### config.mk
export PLATFORM = ihp-sg13g2
export DESIGN_NAME = taglist_player_flat
export DESIGN_NICKNAME = d
export VERILOG_FILES = /design/src/rtl/taglist_player_if.sv /design/src/rtl/taglist_player.sv /design/src/flat_wrapper.sv
export SDC_FILE = /design/constraint.sdc
export NUM_CORES = 1
export LEC_CHECK = 0
export BUFFER_PORTS_ARGS = -buffer_cell sg13g2_buf_2
export CAP_MARGIN = 20
export CORE_ASPECT_RATIO = 0.5
export CORE_MARGIN = 22
export CORE_UTILIZATION = 35
export CTS_BUF_LIST = sg13g2_buf_4
export CTS_CLUSTER_SIZE = 4
export DETAILED_ROUTE_END_ITERATION = 12
export PLACE_DENSITY = 0.51
export SLEW_MARGIN = 30
export SYNTH_ARGS = -nofsm -noshare
export SYNTH_HDL_FRONTEND = slang
export SYNTH_SLANG_ARGS = --single-unit
### constraint.sdc
create_clock -name clk_50MHz -period 1.7 [get_ports clk_50MHz]
set_input_delay 0.34 -clock clk_50MHz [delete_from_list [all_inputs] [get_ports clk_50MHz]]
set_output_delay 0.34 -clock clk_50MHz [all_outputs]
set_load 0.02 [all_outputs]
### src/rtl/taglist_player_if.sv
// +----------------------------------------------------------------------------+
// | taglist_player_if: request, tag RAM and ROM stream signals of the player   |
// | Revision: 1.0 - initial release                                            |
// +----------------------------------------------------------------------------+
`default_nettype none

interface taglist_player_if #(
  parameter int TAG_ADDR_W = 7
);
  logic                  play_req;
  logic [6:0]            play_seq;
  logic [TAG_ADDR_W-1:0] tag_addr;
  logic [31:0]           tag_data;
  logic [9:0]            rom_addr;
  logic                  rom_valid;
  logic                  busy;
  logic                  done;
  logic                  not_found;

  modport master (
    output play_req, play_seq, tag_data,
    input  tag_addr, rom_addr, rom_valid, busy, done, not_found
  );

  modport slave (
    input  play_req, play_seq, tag_data,
    output tag_addr, rom_addr, rom_valid, busy, done, not_found
  );
endinterface

`default_nettype wire

### src/rtl/taglist_player.sv
// +----------------------------------------------------------------------------+
// | taglist_player: searches the tag RAM for a sequence, streams its ROM range |
// | Revision: 1.0 - initial release                                            |
// +----------------------------------------------------------------------------+
`default_nettype none

module taglist_player #(
  parameter int TAG_ADDR_W = 7,
  parameter int RATE_DIV   = 1
) (
  input  wire logic         clk_50MHz,
  input  wire logic         reset,
  taglist_player_if.slave   tl_io
);

  localparam logic [2:0]  c_IDLE      = 3'd0;
  localparam logic [2:0]  c_LK_ADDR   = 3'd1;
  localparam logic [2:0]  c_LK_CHECK  = 3'd2;
  localparam logic [2:0]  c_PLAY      = 3'd3;
  localparam logic [2:0]  c_FINISH    = 3'd4;
  localparam logic [15:0] c_RATE_LAST = 16'(RATE_DIV - 1);

  logic [2:0]            state_q, state_d;
  logic [6:0]            seq_q, seq_d;
  logic [TAG_ADDR_W-1:0] idx_q, idx_d;
  logic [9:0]            cur_q, cur_d;
  logic [9:0]            end_q, end_d;
  logic [15:0]           cnt_q, cnt_d;
  logic                  nf_q, nf_d;

  logic [6:0] w_tag_seq;
  logic [9:0] w_tag_start;
  logic [9:0] w_tag_end;
  logic       w_tag_eof;
  logic [3:0] w_unused_hi;
  logic       w_strobe;

  assign w_tag_seq   = tl_io.tag_data[27:21];
  assign w_tag_start = tl_io.tag_data[20:11];
  assign w_tag_end   = tl_io.tag_data[10:1];
  assign w_tag_eof   = tl_io.tag_data[0];
  assign w_unused_hi = tl_io.tag_data[31:28];
  assign w_strobe    = (state_q == c_PLAY) && (cnt_q == 16'd0);

  always_ff @(posedge clk_50MHz) begin
    if (reset) begin
      state_q <= c_IDLE;
      seq_q   <= 7'd0;
      idx_q   <= '0;
      cur_q   <= 10'd0;
      end_q   <= 10'd0;
      cnt_q   <= 16'd0;
      nf_q    <= 1'b0;
    end else begin
      state_q <= state_d;
      seq_q   <= seq_d;
      idx_q   <= idx_d;
      cur_q   <= cur_d;
      end_q   <= end_d;
      cnt_q   <= cnt_d;
      nf_q    <= nf_d;
    end
  end

  always_comb begin
    state_d = state_q;
    seq_d   = seq_q;
    idx_d   = idx_q;
    cur_d   = cur_q;
    end_d   = end_q;
    cnt_d   = cnt_q;
    nf_d    = nf_q;
    case (state_q)
      c_IDLE: begin
        if (tl_io.play_req) begin
          seq_d = tl_io.play_seq;
          idx_d = '0;
          // A zero request skips the search and is rejected one cycle later in LK_CHECK
          state_d = (tl_io.play_seq != 7'd0) ? c_LK_ADDR : c_LK_CHECK;
        end
      end
      c_LK_ADDR: state_d = c_LK_CHECK;
      c_LK_CHECK: begin
        if (seq_q == 7'd0) begin
          nf_d    = 1'b1;
          state_d = c_FINISH;
        end else if (w_tag_seq == seq_q) begin
          if (w_tag_end >= w_tag_start) begin
            cur_d   = w_tag_start;
            end_d   = w_tag_end;
            cnt_d   = 16'd0;
            state_d = c_PLAY;
          end else begin
            nf_d    = 1'b1;
            state_d = c_FINISH;
          end
        end else if (w_tag_eof || (&idx_q)) begin
          nf_d    = 1'b1;
          state_d = c_FINISH;
        end else begin
          idx_d   = idx_q + TAG_ADDR_W'(1);
          state_d = c_LK_ADDR;
        end
      end
      c_PLAY: begin
        cnt_d = (cnt_q == c_RATE_LAST) ? 16'd0 : cnt_q + 16'd1;
        if (w_strobe) begin
          if (cur_q == end_q) begin
            nf_d    = 1'b0;
            state_d = c_FINISH;
          end else begin
            cur_d = cur_q + 10'd1;
          end
        end
      end
      c_FINISH: state_d = c_IDLE;
      default:  state_d = c_IDLE;
    endcase
  end

  always_comb begin
    tl_io.tag_addr  = idx_q;
    tl_io.rom_addr  = cur_q;
    tl_io.rom_valid = w_strobe;
    tl_io.busy      = (state_q == c_LK_ADDR) || (state_q == c_LK_CHECK) || (state_q == c_PLAY);
    tl_io.done      = (state_q == c_FINISH) && !nf_q;
    tl_io.not_found = (state_q == c_FINISH) && nf_q;
  end

endmodule

`default_nettype wire
### src/flat_wrapper.sv
// flat-port wrapper written by rule: the top's interface ports become plain ports
module taglist_player_flat 
#(
  parameter int TAG_ADDR_W = 7,
  parameter int RATE_DIV   = 1
)
  (clk_50MHz, reset, tl_io_play_req, tl_io_play_seq, tl_io_tag_data, tl_io_tag_addr, tl_io_rom_addr, tl_io_rom_valid, tl_io_busy, tl_io_done, tl_io_not_found);
  taglist_player_if #(.TAG_ADDR_W(TAG_ADDR_W)) tl_io_i ();
  input  wire logic clk_50MHz;
  input  wire logic reset;
  input wire logic [$bits(tl_io_i.play_req)-1:0] tl_io_play_req;
  input wire logic [$bits(tl_io_i.play_seq)-1:0] tl_io_play_seq;
  input wire logic [$bits(tl_io_i.tag_data)-1:0] tl_io_tag_data;
  output wire logic [$bits(tl_io_i.tag_addr)-1:0] tl_io_tag_addr;
  output wire logic [$bits(tl_io_i.rom_addr)-1:0] tl_io_rom_addr;
  output wire logic [$bits(tl_io_i.rom_valid)-1:0] tl_io_rom_valid;
  output wire logic [$bits(tl_io_i.busy)-1:0] tl_io_busy;
  output wire logic [$bits(tl_io_i.done)-1:0] tl_io_done;
  output wire logic [$bits(tl_io_i.not_found)-1:0] tl_io_not_found;
  assign tl_io_i.play_req = tl_io_play_req;
  assign tl_io_i.play_seq = tl_io_play_seq;
  assign tl_io_i.tag_data = tl_io_tag_data;
  assign tl_io_tag_addr = tl_io_i.tag_addr;
  assign tl_io_rom_addr = tl_io_i.rom_addr;
  assign tl_io_rom_valid = tl_io_i.rom_valid;
  assign tl_io_busy = tl_io_i.busy;
  assign tl_io_done = tl_io_i.done;
  assign tl_io_not_found = tl_io_i.not_found;
  taglist_player #(.TAG_ADDR_W(TAG_ADDR_W), .RATE_DIV(RATE_DIV)) u_core (.clk_50MHz(clk_50MHz), .reset(reset), .tl_io(tl_io_i));
endmodule
==> run summary, run 1 <==
The flow ran to the end, and the final reports show no timing, DRC or antenna violations. Terminating pin of the worst hold path: u_core.cnt_q[1]. The run gives 3069 as the via count of the routed design. Kind of start point of the critical path: a flip-flop. The cell at the root of the clock tree was sg13g2_buf_4. Of the total power, the share spent switching nets is 17.8%. The analysis attributes to cell leakage a power of 619 nW. The die area is 0.0317 mm^2, and the mean cell area of the mapped netlist is 14.6 um^2. The area of the mapped netlist came out at 0.00610 mm^2.

The initialized floorplan defines 24 standard-cell rows. The floorplan die width is 231 um. The logs give 5.53% for the global-route total usage across every layer and 0 for the number of antenna violations at the first check in global routing. By area, the combinational part of the netlist is dominated by simple AND/OR/NAND/NOR gates.

The internal power of the cells totals 2.04 mW. In this run the cell area measured after placement is 0.00712 mm^2. Summed over its instances, the top area cell type makes up 43.3% of the synthesized netlist area.

The filler cells instantiated in the layout total 1109. The share of synthesized area spent on multiplexers came out at 0.297%. In this run the worst path has a maximum fanout of 6. Signal routing reaches up to Metal5. Synthesis instantiated 35 different standard cells from the library.

The fraction of final layout cells with drive strength greater than 1 came out at 15.0%. After detailed routing, the wire length on Metal2 is 6.27 mm. The worst hold path depth is 2. The time the final worst path needs with I/O delays and setup is 1.54 ns, and the area of all placed cells without fillers is 0.00727 mm^2. The synthesized netlist devotes 16.0% of its cell area to compound gates. Of the total power, the clock network draws 19.7%. The power per unit of standard cell area is 341 mW/mm^2. Once the floorplan was initialized, standard cells occupied 36.1% of the core.

For the final routed DRC violation total, the log shows 0. At the pin with the least slew margin, the transition time is 0.377 ns. The setup clock skew after layout came out at 0.00825 ns. The sequential element share of the synthesized area is 43.3%, and the worst slew margin relative to its limit is 84.9%. The fmax was 649 MHz. At the worst endpoint, the required time is 1.82 ns. The clock passes through at most 2 buffers.

The worst register-to-register path has a depth of 8. The switching power was 442 uW; the global placement routability congestion was 0.532. Buffers placed on the I/O ports in this run total 58. The total routed wirelength is 13.1 mm. The logs give 52 um for the Metal4 wire length and 0 for the count of final setup violators.

Summed over all layers, the global routing overflow is 0. The synthesis-stage register bit count was 54; the maximum level of the CTS H-tree was 3. For this run, the detailed router's first-pass iteration total came to 4. The simple-gate share of the synthesized area is 27.9%. The sequential share of power is 71.0%. The slack of the critical path was 0.160 ns; the final core utilization was 43.0%. The path class of the tightest hold or removal check is in -> reg.

The number of antenna diodes in the final layout is 0. The critical path is of the reg -> reg type. The worst setup timing slack at the placement stage was -0.0236 ns. Number of max-slew violations in the final report: 0. The die span in y works out to 137 um. The logs give 1.66 ns for the arrival time at the worst endpoint and 9 for the number of buffers created by CTS. The run gives 0 as the max-fanout violation count.

The source-to-sink clock delay at the later pin of the worst-skew pair was 0.25 ns. The startpoint identified for the worst hold timing path is reset. Max-cap violations in this run came to 0.

Biggest area consumer among synthesized cells: sg13g2_dfrbpq_1. The library cells used most frequently in the layout, excluding fill and tap cells, are sg13g2_nand2_1, sg13g2_buf_2, sg13g2_a21oi_1, sg13g2_dfrbpq_1, sg13g2_tiehi. Combinational cells account for 9.3% of the total power. Summing the areas of all xor and xnor instances in the mapped netlist gives 5.95% of the synthesized area. The routed wirelength normalized by instance count came out at 23.5 um. The top-level port count is 63, and the number of sinks on the clock net is 54.

The run gives 0 as the well-tap cell count. The startpoint identified for the worst register-to-register timing path is u_core.seq_q[1]. The remaining antenna violation count after routing was 0. The final-layout worst hold slack is 0.261 ns, and the placed wire-length estimate after detailed placement is 10.4 mm.

Setup repair after global routing left no endpoint under its margin. The capture instance of the worst register-to-register path was u_core.tl_io.rom_addr[8]. Clock-pin slew was measured on the worst setup and hold paths at 0.06 ns. The area growth from synthesis to final layout is 19.1%. The via count of the first global-routing pass was 3335; the pin count of the biggest net entering global routing was 9. The cell count after synthesis came out at 417. The logs give 601 for the number of nets in the layout and 0 for the hold violation count in the final report. The first-iteration detailed-routing DRC count was 136; the routed length on Metal3 was 6.79 mm.

The tools report the nature of the critical path endpoint as a flip-flop. Fraction of the cycle the final worst path needs: 90.6%. Global-route wire length before repair: 20.5 mm. Sorting the synthesized cells by area gives the leading types as sg13g2_dfrbpq_1, sg13g2_a21oi_1, sg13g2_nand2_1. Setup slack on the worst reg-to-reg path comes out at 0.16 ns. The warning count from the yosys run was 1; the number of vias per cell was 5.49. TritonCTS built the clock tree. The core region is 0.0169 mm^2. Including well taps, the total number of placed cells is 547. Tracing the worst setup path back leads to its startpoint at u_core.seq_q[1].

The tools report the worst ir drop on vdd as 3.12 mV. The finished layout holds 559 standard cells, fillers aside.
-- power groups by stage --
stage | logic, mW | registers [mW] | clock network (mW)
floorplan | 0.138 | 1.78 | 0
finish | 0.230 | 1.76 | 0.489
detailed placement | 0.228 | 1.79 | 0
CTS | 0.229 | 1.76 | 0.518
global route | 0.256 | 1.76 | 0.560
global placement | 0.228 | 1.79 | 0
-- synth_stat cells --
master and n:
sg13g2_inv_1 23, sg13g2_nand3b_1 1, sg13g2_mux2_1 1, sg13g2_tiehi 1, sg13g2_and4_1 6, sg13g2_a22oi_1 5, sg13g2_dfrbpq_1 54, sg13g2_or4_1 1
sg13g2_buf_2 4, sg13g2_nor2_1 22, sg13g2_and3_1 5, sg13g2_buf_4 3, sg13g2_and2_1 8, sg13g2_nor2b_1 9, sg13g2_a21oi_2 1, sg13g2_nor3_2 1
sg13g2_nor4_1 7, sg13g2_and2_2 1, sg13g2_a21oi_1 55, sg13g2_a21o_1 7, sg13g2_or2_1 8, sg13g2_nand2_1 62, sg13g2_buf_8 5, sg13g2_o21ai_1 29
sg13g2_a221oi_1 4, sg13g2_nor4_2 1, sg13g2_nand2b_1 18, sg13g2_nand3_1 19, sg13g2_xnor2_1 13, sg13g2_and3_2 1, sg13g2_or3_1 3, sg13g2_nand4_1 8
sg13g2_nor3_1 10, sg13g2_xor2_1 12, sg13g2_buf_1 9
-- per-layer routing --
layer | GRT usage (%) | up-vias
Metal1 | - | 1699
Metal2 | 11.7 | 1341
Metal3 | 10.5 | 27
Metal4 | 0 | 2
Metal5 | 0 | -
-- state kept, by name (all words and copies together) (netlist names) --
name / count
u_core.seq_q: 7
u_core.tl_io.tag_addr: 7
u_core.tl_io.rom_addr: 10
u_core.state_q: 3
u_core.nf_q: 1
u_core.cnt_q: 16
u_core.end_q: 10
-- final cells by class --
type | instances | area (um^2) | share of cell area [%]
Clock buffer | 9 | 131 | 1.80
Clock inverter | 2 | 10.9 | 0.150
Inverter | 23 | 125 | 1.72
Multi-Input combinational cell | 318 | 3070 | 42.2
Sequential cell | 54 | 2650 | 36.4
Tie cell | 54 | 392 | 5.39
Timing Repair Buffer | 99 | 900 | 12.4
-- kinds of logic (layout without fill, tap and decap cells) --
family | count (synthesis) | in the layout
AND/OR/NAND/NOR | 191 | 191
AO/OA/AOI/OAI | 101 | 101
flip-flops | 54 | 54
buffers and inverters | 44 | 133
XOR/XNOR | 25 | 25
other | 1 | 54
multiplexers | 1 | 1
-- repair_timing --
action,in CTS,in global routing
hold buffers,0,0
setup buffers,0,1
resized for setup,0,1
setup endpoints to repair,0,9
-- through the flow --
stage / total power, mW / TNS [ns]
floorplan: 1.92 / 0
global placement: 2.01 / -0.228
detailed placement: 2.02 / -0.0820
CTS: 2.51 / 0
global route: 2.57 / 0
finish: 2.48 / 0
-- worst max-delay path by stage --
stage	end	slack [ns]	cells past startpoint
floorplan	u_core.tl_io.rom_addr[5]	0.29	8
global placement	u_core.tl_io.rom_addr[6]	-0.04	10
detailed placement	u_core.tl_io.rom_addr[2]	-0.02	10
CTS	u_core.tl_io.rom_addr[5]	0.03	8
global route	tl_io_rom_valid	0.02	4
finish	u_core.tl_io.rom_addr[8]	0.16	8
-- worst max-delay path, stage by stage (launching register included) --
cell and delay [ns]:
sg13g2_dfrbpq_1 0.21, sg13g2_xor2_1 0.13, sg13g2_nor4_2 0.19, sg13g2_nand4_1 0.20
sg13g2_buf_1 0.14, sg13g2_nor3_2 0.20, sg13g2_buf_1 0.19, sg13g2_o21ai_1 0.09
sg13g2_a21oi_1 0.08
Note: power is estimated with default switching activity, not from simulation.
==> inputs of run 2 (changes only) <==
--- a/config.mk
+++ b/config.mk
@@ -7,13 +7,16 @@
 export LEC_CHECK = 0
 export BUFFER_PORTS_ARGS = -buffer_cell sg13g2_buf_2
 export CAP_MARGIN = 20
+export CELL_PAD_IN_SITES_DETAIL_PLACEMENT = 1
+export CELL_PAD_IN_SITES_GLOBAL_PLACEMENT = 1
 export CORE_ASPECT_RATIO = 0.5
 export CORE_MARGIN = 22
 export CORE_UTILIZATION = 35
 export CTS_BUF_LIST = sg13g2_buf_4
 export CTS_CLUSTER_SIZE = 4
 export DETAILED_ROUTE_END_ITERATION = 12
-export PLACE_DENSITY = 0.51
+export PLACE_DENSITY = 0.64
+export REMOVE_ABC_BUFFERS = 1
 export SLEW_MARGIN = 30
 export SYNTH_ARGS = -nofsm -noshare
 export SYNTH_HDL_FRONTEND = slang
==> run summary, run 2 (same netlist as run 1, synthesis figures left out) <==
The run finished with clean final reports. The via count of the first global-routing pass is 3513 (was 3335). Nature of the critical path endpoint: a primary output (was a flip-flop). The final core utilization was 44.2% (was 43.0%); the max-fanout violation count was 0 (unchanged). The critical hold path startpoint is tl_io_play_seq[1] (was reset). The fraction of the cycle the final worst path needs was 89.4% (was 90.6%); the number of vias per cell was 5.49 (about the same). The fmax was 658 MHz (was 649 MHz). The run gives 0.0317 mm^2 (unchanged) as the die area. The tools report the worst ir drop on vdd as 5.11 mV (was 3.12 mV). The top-level port count is 63 (unchanged).

The global placement routability congestion was 0.509 (was 0.532). The family with the most delay on the worst path is simple AND/OR/NAND/NOR gates (unchanged). The number of max-slew violations in the final report is 0 (unchanged), and the placed wire-length estimate after detailed placement is 11.7 mm (was 10.4 mm). The most crowded layer after global routing is Metal2 (unchanged).

The area taken by multi-input logic gates is 0.00308 mm^2 (was 0.00307 mm^2). The logs give 0.21 ns (was 0.16 ns) for the setup slack of the most critical reg-to-reg path and 0% (unchanged) for the Metal4 track demand over resource in global routing. The logs give 0.0169 mm^2 (unchanged) for the area of the core and 621 (was 601) for the number of nets in the layout. The commonest non-fill, non-tap cell in the layout was sg13g2_buf_2.

The number of maximum-capacitance constraint violations was 0 (unchanged); the first-iteration detailed-routing DRC count was 101 (was 136). The well-tap cell count was 0 (unchanged); the global-route total usage across every layer was 6.15% (was 5.53%). The worst slew margin relative to its limit is 89.3% (was 84.9%).

The worst hold path depth came out at 3 (was 2). Time the final worst path needs with I/O delays and setup: 1.52 ns (was 1.54 ns). The remaining antenna violation count after routing was 0 (unchanged). The run gives 0 (unchanged) as the number of hold-repair buffers added at the cts stage.

Setup repair after global routing left no endpoint under its margin. The power per unit of standard cell area works out to 333 mW/mm^2 (was 341 mW/mm^2). The run gives 0 (unchanged) as the number of antenna violations at the first check in global routing. The port buffer count works out to 58 (unchanged).

The leakage power summed over all cells was 559 nW (was 619 nW). The logs give 24 (unchanged) for the count of standard-cell rows and 0 (unchanged) for the final routed DRC violation total. The logs give 14.4 mm (was 13.1 mm) for the total routed wirelength and 0 (unchanged) for the hold violation count in the final report.

Pin count of the biggest net entering global routing: 9 (unchanged). The slack of the critical path was 0.181 ns (was 0.160 ns); the critical path's largest stage delay was 0.24 ns (was 0.21 ns). The floorplan die width came out at 231 um (unchanged).

The worst setup timing slack at the placement stage was -0.0461 ns (was -0.0236 ns). The cell at the root of the clock tree is sg13g2_buf_4 (unchanged). The area growth from synthesis to final layout came out at 22.4% (was 19.1%). The flip-flop count of the largest register after layout came out at 16 (unchanged). The Metal3 demand-to-capacity share in global routing is 10.4% (was 10.5%).

The number of fillers in the final layout was 1254 (was 1109). Setup clock skew after layout: 0.00512 ns (was 0.00825 ns). The global-route wire length before repair was 22.6 mm (was 20.5 mm). The register clock-pin slew on the reported worst setup and hold paths came out at 0.05 ns (was 0.06 ns). The tools report the source-to-sink clock delay at the later pin of the worst-skew pair as 0.25 ns (about the same). For the number of sinks on the clock net, the log shows 54 (unchanged). Start of the worst register-to-register path: u_core.seq_q[1] (unchanged). The number of iterations in the first detailed-routing pass is 4 (unchanged). The worst reg-to-reg path cell count came out at 9 (was 8). The register with the highest flop count was u_core.cnt_q (unchanged).

The worst endpoint required time was 1.36 ns (was 1.82 ns). The tools report the overall overflow remaining after global route as 0 (unchanged). The die span in y came out at 137 um (unchanged). The capture instance of the worst register-to-register path was u_core.cnt_q[11] (was u_core.tl_io.rom_addr[8]).

Flip-flop and latch area: 0.00265 mm^2 (unchanged). Terminating pin of the worst hold path: u_core.seq_q[1] (was u_core.cnt_q[1]). The critical path start-end classification was reg -> out (was reg -> reg).

The transition at the pin with the smallest max-transition slack is 0.268 ns (was 0.377 ns), and the power after layout is 2.49 mW (was 2.48 mW). The critical path buffer and inverter count came out at 2 (unchanged). The largest fanout on the critical path works out to 7 (was 6). The maximum level of the CTS H-tree was 3 (unchanged); the buffer depth of the longest clock path was 2 (unchanged). For the effective utilization at floorplan, the log shows 36.1% (unchanged). The fraction of final layout cells with drive strength greater than 1 came out at 15.0% (about the same). The routed wirelength normalized by instance count is 24.9 um (was 23.5 um).

The antenna cell count came out at 0 (unchanged). Top library cells by usage in the layout, fill and taps aside: sg13g2_buf_2, sg13g2_nand2_1, sg13g2_a21oi_1, sg13g2_dfrbpq_1, sg13g2_tiehi (was sg13g2_nand2_1, sg13g2_buf_2, sg13g2_a21oi_1, sg13g2_dfrbpq_1, sg13g2_tiehi). The kind of path behind the tightest hold check was in -> reg (unchanged). The kind of start point of the critical path was a flip-flop (unchanged). Count of final setup violators: 0 (unchanged). The cell with the biggest individual delay on the critical path is sg13g2_dfrbpq_1 (unchanged).

The run gives 14.6% (was 11.7%) as the global routing usage on Metal2. The arrival time at the worst endpoint is 1.18 ns (was 1.66 ns), and the via count of the routed design is 3177 (was 3069). The number of buffers created by CTS was 9 (unchanged). TritonCTS built the clock tree. Cells traversed along the worst timing path: nor4_1 > nand4_1 > nor2_1 > buf_1 > buf_2 (was xor2_1 > nor4_2 > nand4_1 > buf_1 > nor3_2 > buf_1 > o21ai_1 > a21oi_1).
## run 2: worst max-delay path by stage
| stage | end | cells past startpoint | startpoint |
|---|---|---|---|
| after floorplan | u_core.tl_io.rom_addr[5] | 7 | u_core.state_q[1] |
| after global placement | u_core.tl_io.rom_addr[2] | 9 | tl_io_tag_data[22] |
| after detailed placement | u_core.tl_io.rom_addr[2] | 9 | tl_io_tag_data[22] |
| after CTS | tl_io_rom_valid | 5 | u_core.state_q[1] |
| after global routing | tl_io_rom_valid | 5 | u_core.cnt_q[8] |
| final | tl_io_rom_valid | 5 | u_core.cnt_q[8] |
## run 2: area by class of cell
class	instances	area share (%)
inverter	23	1.68
multi-input combinational	318	41.2
sequential	54	35.4
tie	54	5.25
clock inverter	2	0.146
clock buffer	9	1.75
timing repair buffer	119	14.6
## run 2: worst reg2reg max path, stage by stage, from the launching register on
cell,delay [ns]
sg13g2_dfrbpq_1,0.21
sg13g2_xor2_1,0.12
sg13g2_nor4_2,0.19
sg13g2_nand4_1,0.14
sg13g2_buf_2,0.12
sg13g2_buf_1,0.09
sg13g2_o21ai_1,0.16
sg13g2_buf_4,0.16
sg13g2_and4_1,0.16
sg13g2_nor3_1,0.04
## run 2: stage by stage
| stage | setup TNS, ns | cell area [um^2] | std cells | hold WS [ns] |
|---|---|---|---|---|
| after detailed placement | -0.478 | 7290 | 567 | 0.290 |
| after global placement | -0.169 | 7290 | 567 | 0.292 |
| final | 0 | 7470 | 579 | 0.268 |
| after CTS | 0 | 7430 | 578 | 0.256 |
| after global routing | 0 | 7470 | 579 | 0.251 |
| after floorplan | -3.88 | 6230 | 449 | 0.274 |
## run 2: layer usage
layer / vias to the layer above / routed length [um]
Metal5: - / 0
Metal4: 0 / 47
Metal3: 14 / 6630
Metal1: 1741 / -
Metal2: 1422 / 7720
## run 2: what timing repair did
action	4_1_cts	5_1_grt
endpoints found under the setup margin	0	2
setup buffers	0	1
resized for setup	0	2
## run 2: power by group
group | internal, mW | switching [mW] | total, mW
sequential | 1.74 | 0.0180 | 1.76
combinational | 0.0978 | 0.141 | 0.238
clock | 0.199 | 0.293 | 0.493
==> inputs of run 3 (changes only) <==
--- a/config.mk
+++ b/config.mk
@@ -9,7 +9,6 @@
 export CAP_MARGIN = 20
 export CELL_PAD_IN_SITES_DETAIL_PLACEMENT = 1
 export CELL_PAD_IN_SITES_GLOBAL_PLACEMENT = 1
-export CORE_ASPECT_RATIO = 0.5
 export CORE_MARGIN = 22
 export CORE_UTILIZATION = 35
 export CTS_BUF_LIST = sg13g2_buf_4
==> run summary, run 3 (same netlist as run 1, synthesis figures left out) <==
The number of iterations in the first detailed-routing pass was 4 (unchanged). The kind of path behind the tightest hold check was in -> reg (unchanged). The tools report the antenna cell count as 0 (unchanged).

For the global-route wire length before repair, the log shows 21.9 mm (was 22.6 mm). Routed length on Metal3: 5.91 mm (was 6.63 mm). The power per unit of standard cell area came out at 342 mW/mm^2 (was 333 mW/mm^2).

The tools report the first-iteration detailed-routing DRC count as 108 (was 101). The worst hold path depth was 3 (unchanged); the count of standard-cell rows was 34 (was 24). Top library cells by usage in the layout, fill and taps aside: sg13g2_nand2_1, sg13g2_buf_2, sg13g2_a21oi_1, sg13g2_dfrbpq_1, sg13g2_tiehi (was sg13g2_buf_2, sg13g2_nand2_1, sg13g2_a21oi_1, sg13g2_dfrbpq_1, sg13g2_tiehi). The final routed DRC violation total came out at 0 (unchanged). The tools report the kind of start point of the critical path as a flip-flop (unchanged).

The routed wirelength normalized by instance count is 24.9 um (about the same), and the number of buffers created by CTS is 9 (unchanged). The hold violation count in the final report was 0 (unchanged). The flip-flop count of the largest register after layout was 16 (unchanged).

The area of the core is 0.0169 mm^2 (about the same), and the port buffer count is 58 (unchanged). The capture instance of the worst register-to-register path is u_core.cnt_q[15] (was u_core.cnt_q[11]). The number of vias per cell is 5.63 (was 5.49), and the floorplan die width is 176 um (was 231 um). The number of maximum-capacitance constraint violations is 0 (unchanged), and the fraction of the cycle the final worst path needs is 92.8% (was 89.4%). The count of final setup violators was 0 (unchanged); the effective utilization at floorplan was 36.1% (about the same).

The fraction of final layout cells with drive strength greater than 1 came out at 14.4% (was 15.0%). The worst ir drop on vdd is 11.8 mV (was 5.11 mV). The critical path start-end classification is reg -> reg (was reg -> out).

The tools report the final-layout worst hold slack as 0.278 ns (was 0.268 ns). For the Metal4 wire length, the log shows 141 um (was 47 um). The tools report the nature of the critical path endpoint as a flip-flop (was a primary output). The remaining antenna violation count after routing is 0 (unchanged), and the worst endpoint required time is 1.81 ns (was 1.36 ns).

The register clock-pin slew on the reported worst setup and hold paths was 0.05 ns (about the same); the number of nets in the layout was 598 (was 621). The die span in y is 176 um (was 137 um), and the via count of the routed design is 3132 (was 3177). The die area is 0.0310 mm^2 (was 0.0317 mm^2), and the setup clock skew after layout is 0.00576 ns (was 0.00512 ns). Global placement routability congestion: 0.530 (was 0.509).

The number of hold-repair buffers added at the cts stage is 0 (unchanged). TritonCTS built the clock tree. Number of antenna violations at the first check in global routing: 0 (unchanged). The source-to-sink clock delay at the later pin of the worst-skew pair came out at 0.23 ns (was 0.25 ns). The critical hold path startpoint was tl_io_play_seq[2] (was tl_io_play_seq[1]).

The logs give 570 nW (was 559 nW) for the leakage power summed over all cells and 3 (unchanged) for the maximum level of the CTS H-tree. The number of instances in the placed design came out at 544 (was 567). Worst setup timing slack at the placement stage: -0.0488 ns (was -0.0461 ns). The run gives 54 (unchanged) as the number of sinks on the clock net. The well-tap cell count is 0 (unchanged), and the largest fanout on the critical path is 7 (unchanged).

The slack of the critical path was 0.123 ns (was 0.181 ns); the overall overflow remaining after global route was 0 (unchanged). The non-filler instance count after layout is 556 (was 579), and the fmax is 634 MHz (was 658 MHz). The placed wire-length estimate after detailed placement was 11.2 mm (was 11.7 mm). The setup slack of the most critical reg-to-reg path is 0.12 ns (was 0.21 ns), and the time the final worst path needs with I/O delays and setup is 1.58 ns (was 1.52 ns). For the top-level port count, the log shows 63 (unchanged). The tools report the cell at the root of the clock tree as sg13g2_buf_4 (unchanged). Register with the highest flop count: u_core.cnt_q (unchanged).

The area growth from synthesis to final layout was 18.4% (was 22.4%); the transition at the pin with the smallest max-transition slack was 0.287 ns (was 0.268 ns). For the worst slew margin relative to its limit, the log shows 88.6% (was 89.3%). The flow ran to the end, and the final reports show no timing, DRC or antenna violations. Start of the worst register-to-register path: u_core.cnt_q[0] (was u_core.seq_q[1]). The worst reg-to-reg path cell count is 7 (was 9). The terminating pin of the worst hold path was u_core.seq_q[2] (was u_core.seq_q[1]).

The run gives 0 (unchanged) as the max-fanout violation count. The global-route total usage across every layer is 6.14% (was 6.15%), and the wire length on Metal2 is 7.82 mm (was 7.72 mm). The tools report the number of max-slew violations in the final report as 0 (unchanged). The tools report the pin count of the biggest net entering global routing as 9 (unchanged). Buffer depth of the longest clock path: 2 (unchanged). Setup repair after global routing left no endpoint under its margin.

Arrival time at the worst endpoint: 1.69 ns (was 1.18 ns). Total routed wirelength: 13.9 mm (was 14.4 mm). The via count of the first global-routing pass is 3368 (was 3513).
run 3: cell count changes in the layout (fill, tap and decap cells not counted):
cell	change
sg13g2_buf_1	-17
sg13g2_buf_4	-2
sg13g2_buf_2	-1
sg13g2_buf_8	-3
sg13g2_nor4_2	-1
sg13g2_nor4_1	+1
run 3: worst max-delay path, cell delays in order, from the launching register on:
cell and delay (ns):
sg13g2_dfrbpq_1 0.26, sg13g2_and3_2 0.21, sg13g2_and4_1 0.25, sg13g2_and4_1 0.20, sg13g2_and2_2 0.14, sg13g2_nand4_1 0.17
sg13g2_or2_1 0.15, sg13g2_a21oi_2 0.07
run 3: routing by layer:
| layer | GRT usage [%] | share of wire (%) |
|---|---|---|
| Metal4 | 0 | 1.0 |
| Metal2 | 16.1 | 56 |
| Metal3 | 9.23 | 43 |
| Metal5 | 0 | 0 |
run 3: per-stage QoR:
stage               util, %  TNS [ns]  area (um^2)  total power, mW
floorplan                 -     -3.88         6230             1.90
global placement       41.9    -0.162         7080             2.01
detailed placement     41.9    -0.211         7080             2.02
CTS                    42.7         0         7220             2.50
global route           42.8         0         7230             2.57
finish                 42.8         0         7230             2.47
run 3: repair_timing:
item                       4_1_cts  5_1_grt
pin swaps                        0        1
setup endpoints to repair        1        1
setup buffers                    0        1
resized for setup                1        0
gates cloned                     0        0
run 3: final cells by class:
class                   count  area (um^2)
clock buffers               9          131
clock inverters             2         10.9
fillers                  1279         9670
inverters                  23          125
multi-input cells         318         3070
flip-flops and latches     54         2650
tie cells                  54          392
repair buffers             96          858
run 3: where the power goes:
group	switching, mW	total (mW)	internal, mW
logic	0.138	0.229	0.0912
clock network	0.285	0.485	0.199
registers	0.0174	1.76	1.74
run 3: worst max-delay path by stage:
stage | from | endpoint | cells past startpoint
6_report | u_core.cnt_q[0] | u_core.cnt_q[15] | 7
5_1_grt | u_core.cnt_q[10] | tl_io_rom_valid | 5
4_1_cts | u_core.cnt_q[0] | tl_io_rom_valid | 5
3_5_place_dp | tl_io_tag_data[1] | u_core.cnt_q[13] | 10
3_3_place_gp | tl_io_tag_data[1] | u_core.cnt_q[15] | 10
2_1_floorplan | u_core.state_q[1] | u_core.tl_io.rom_addr[5] | 7
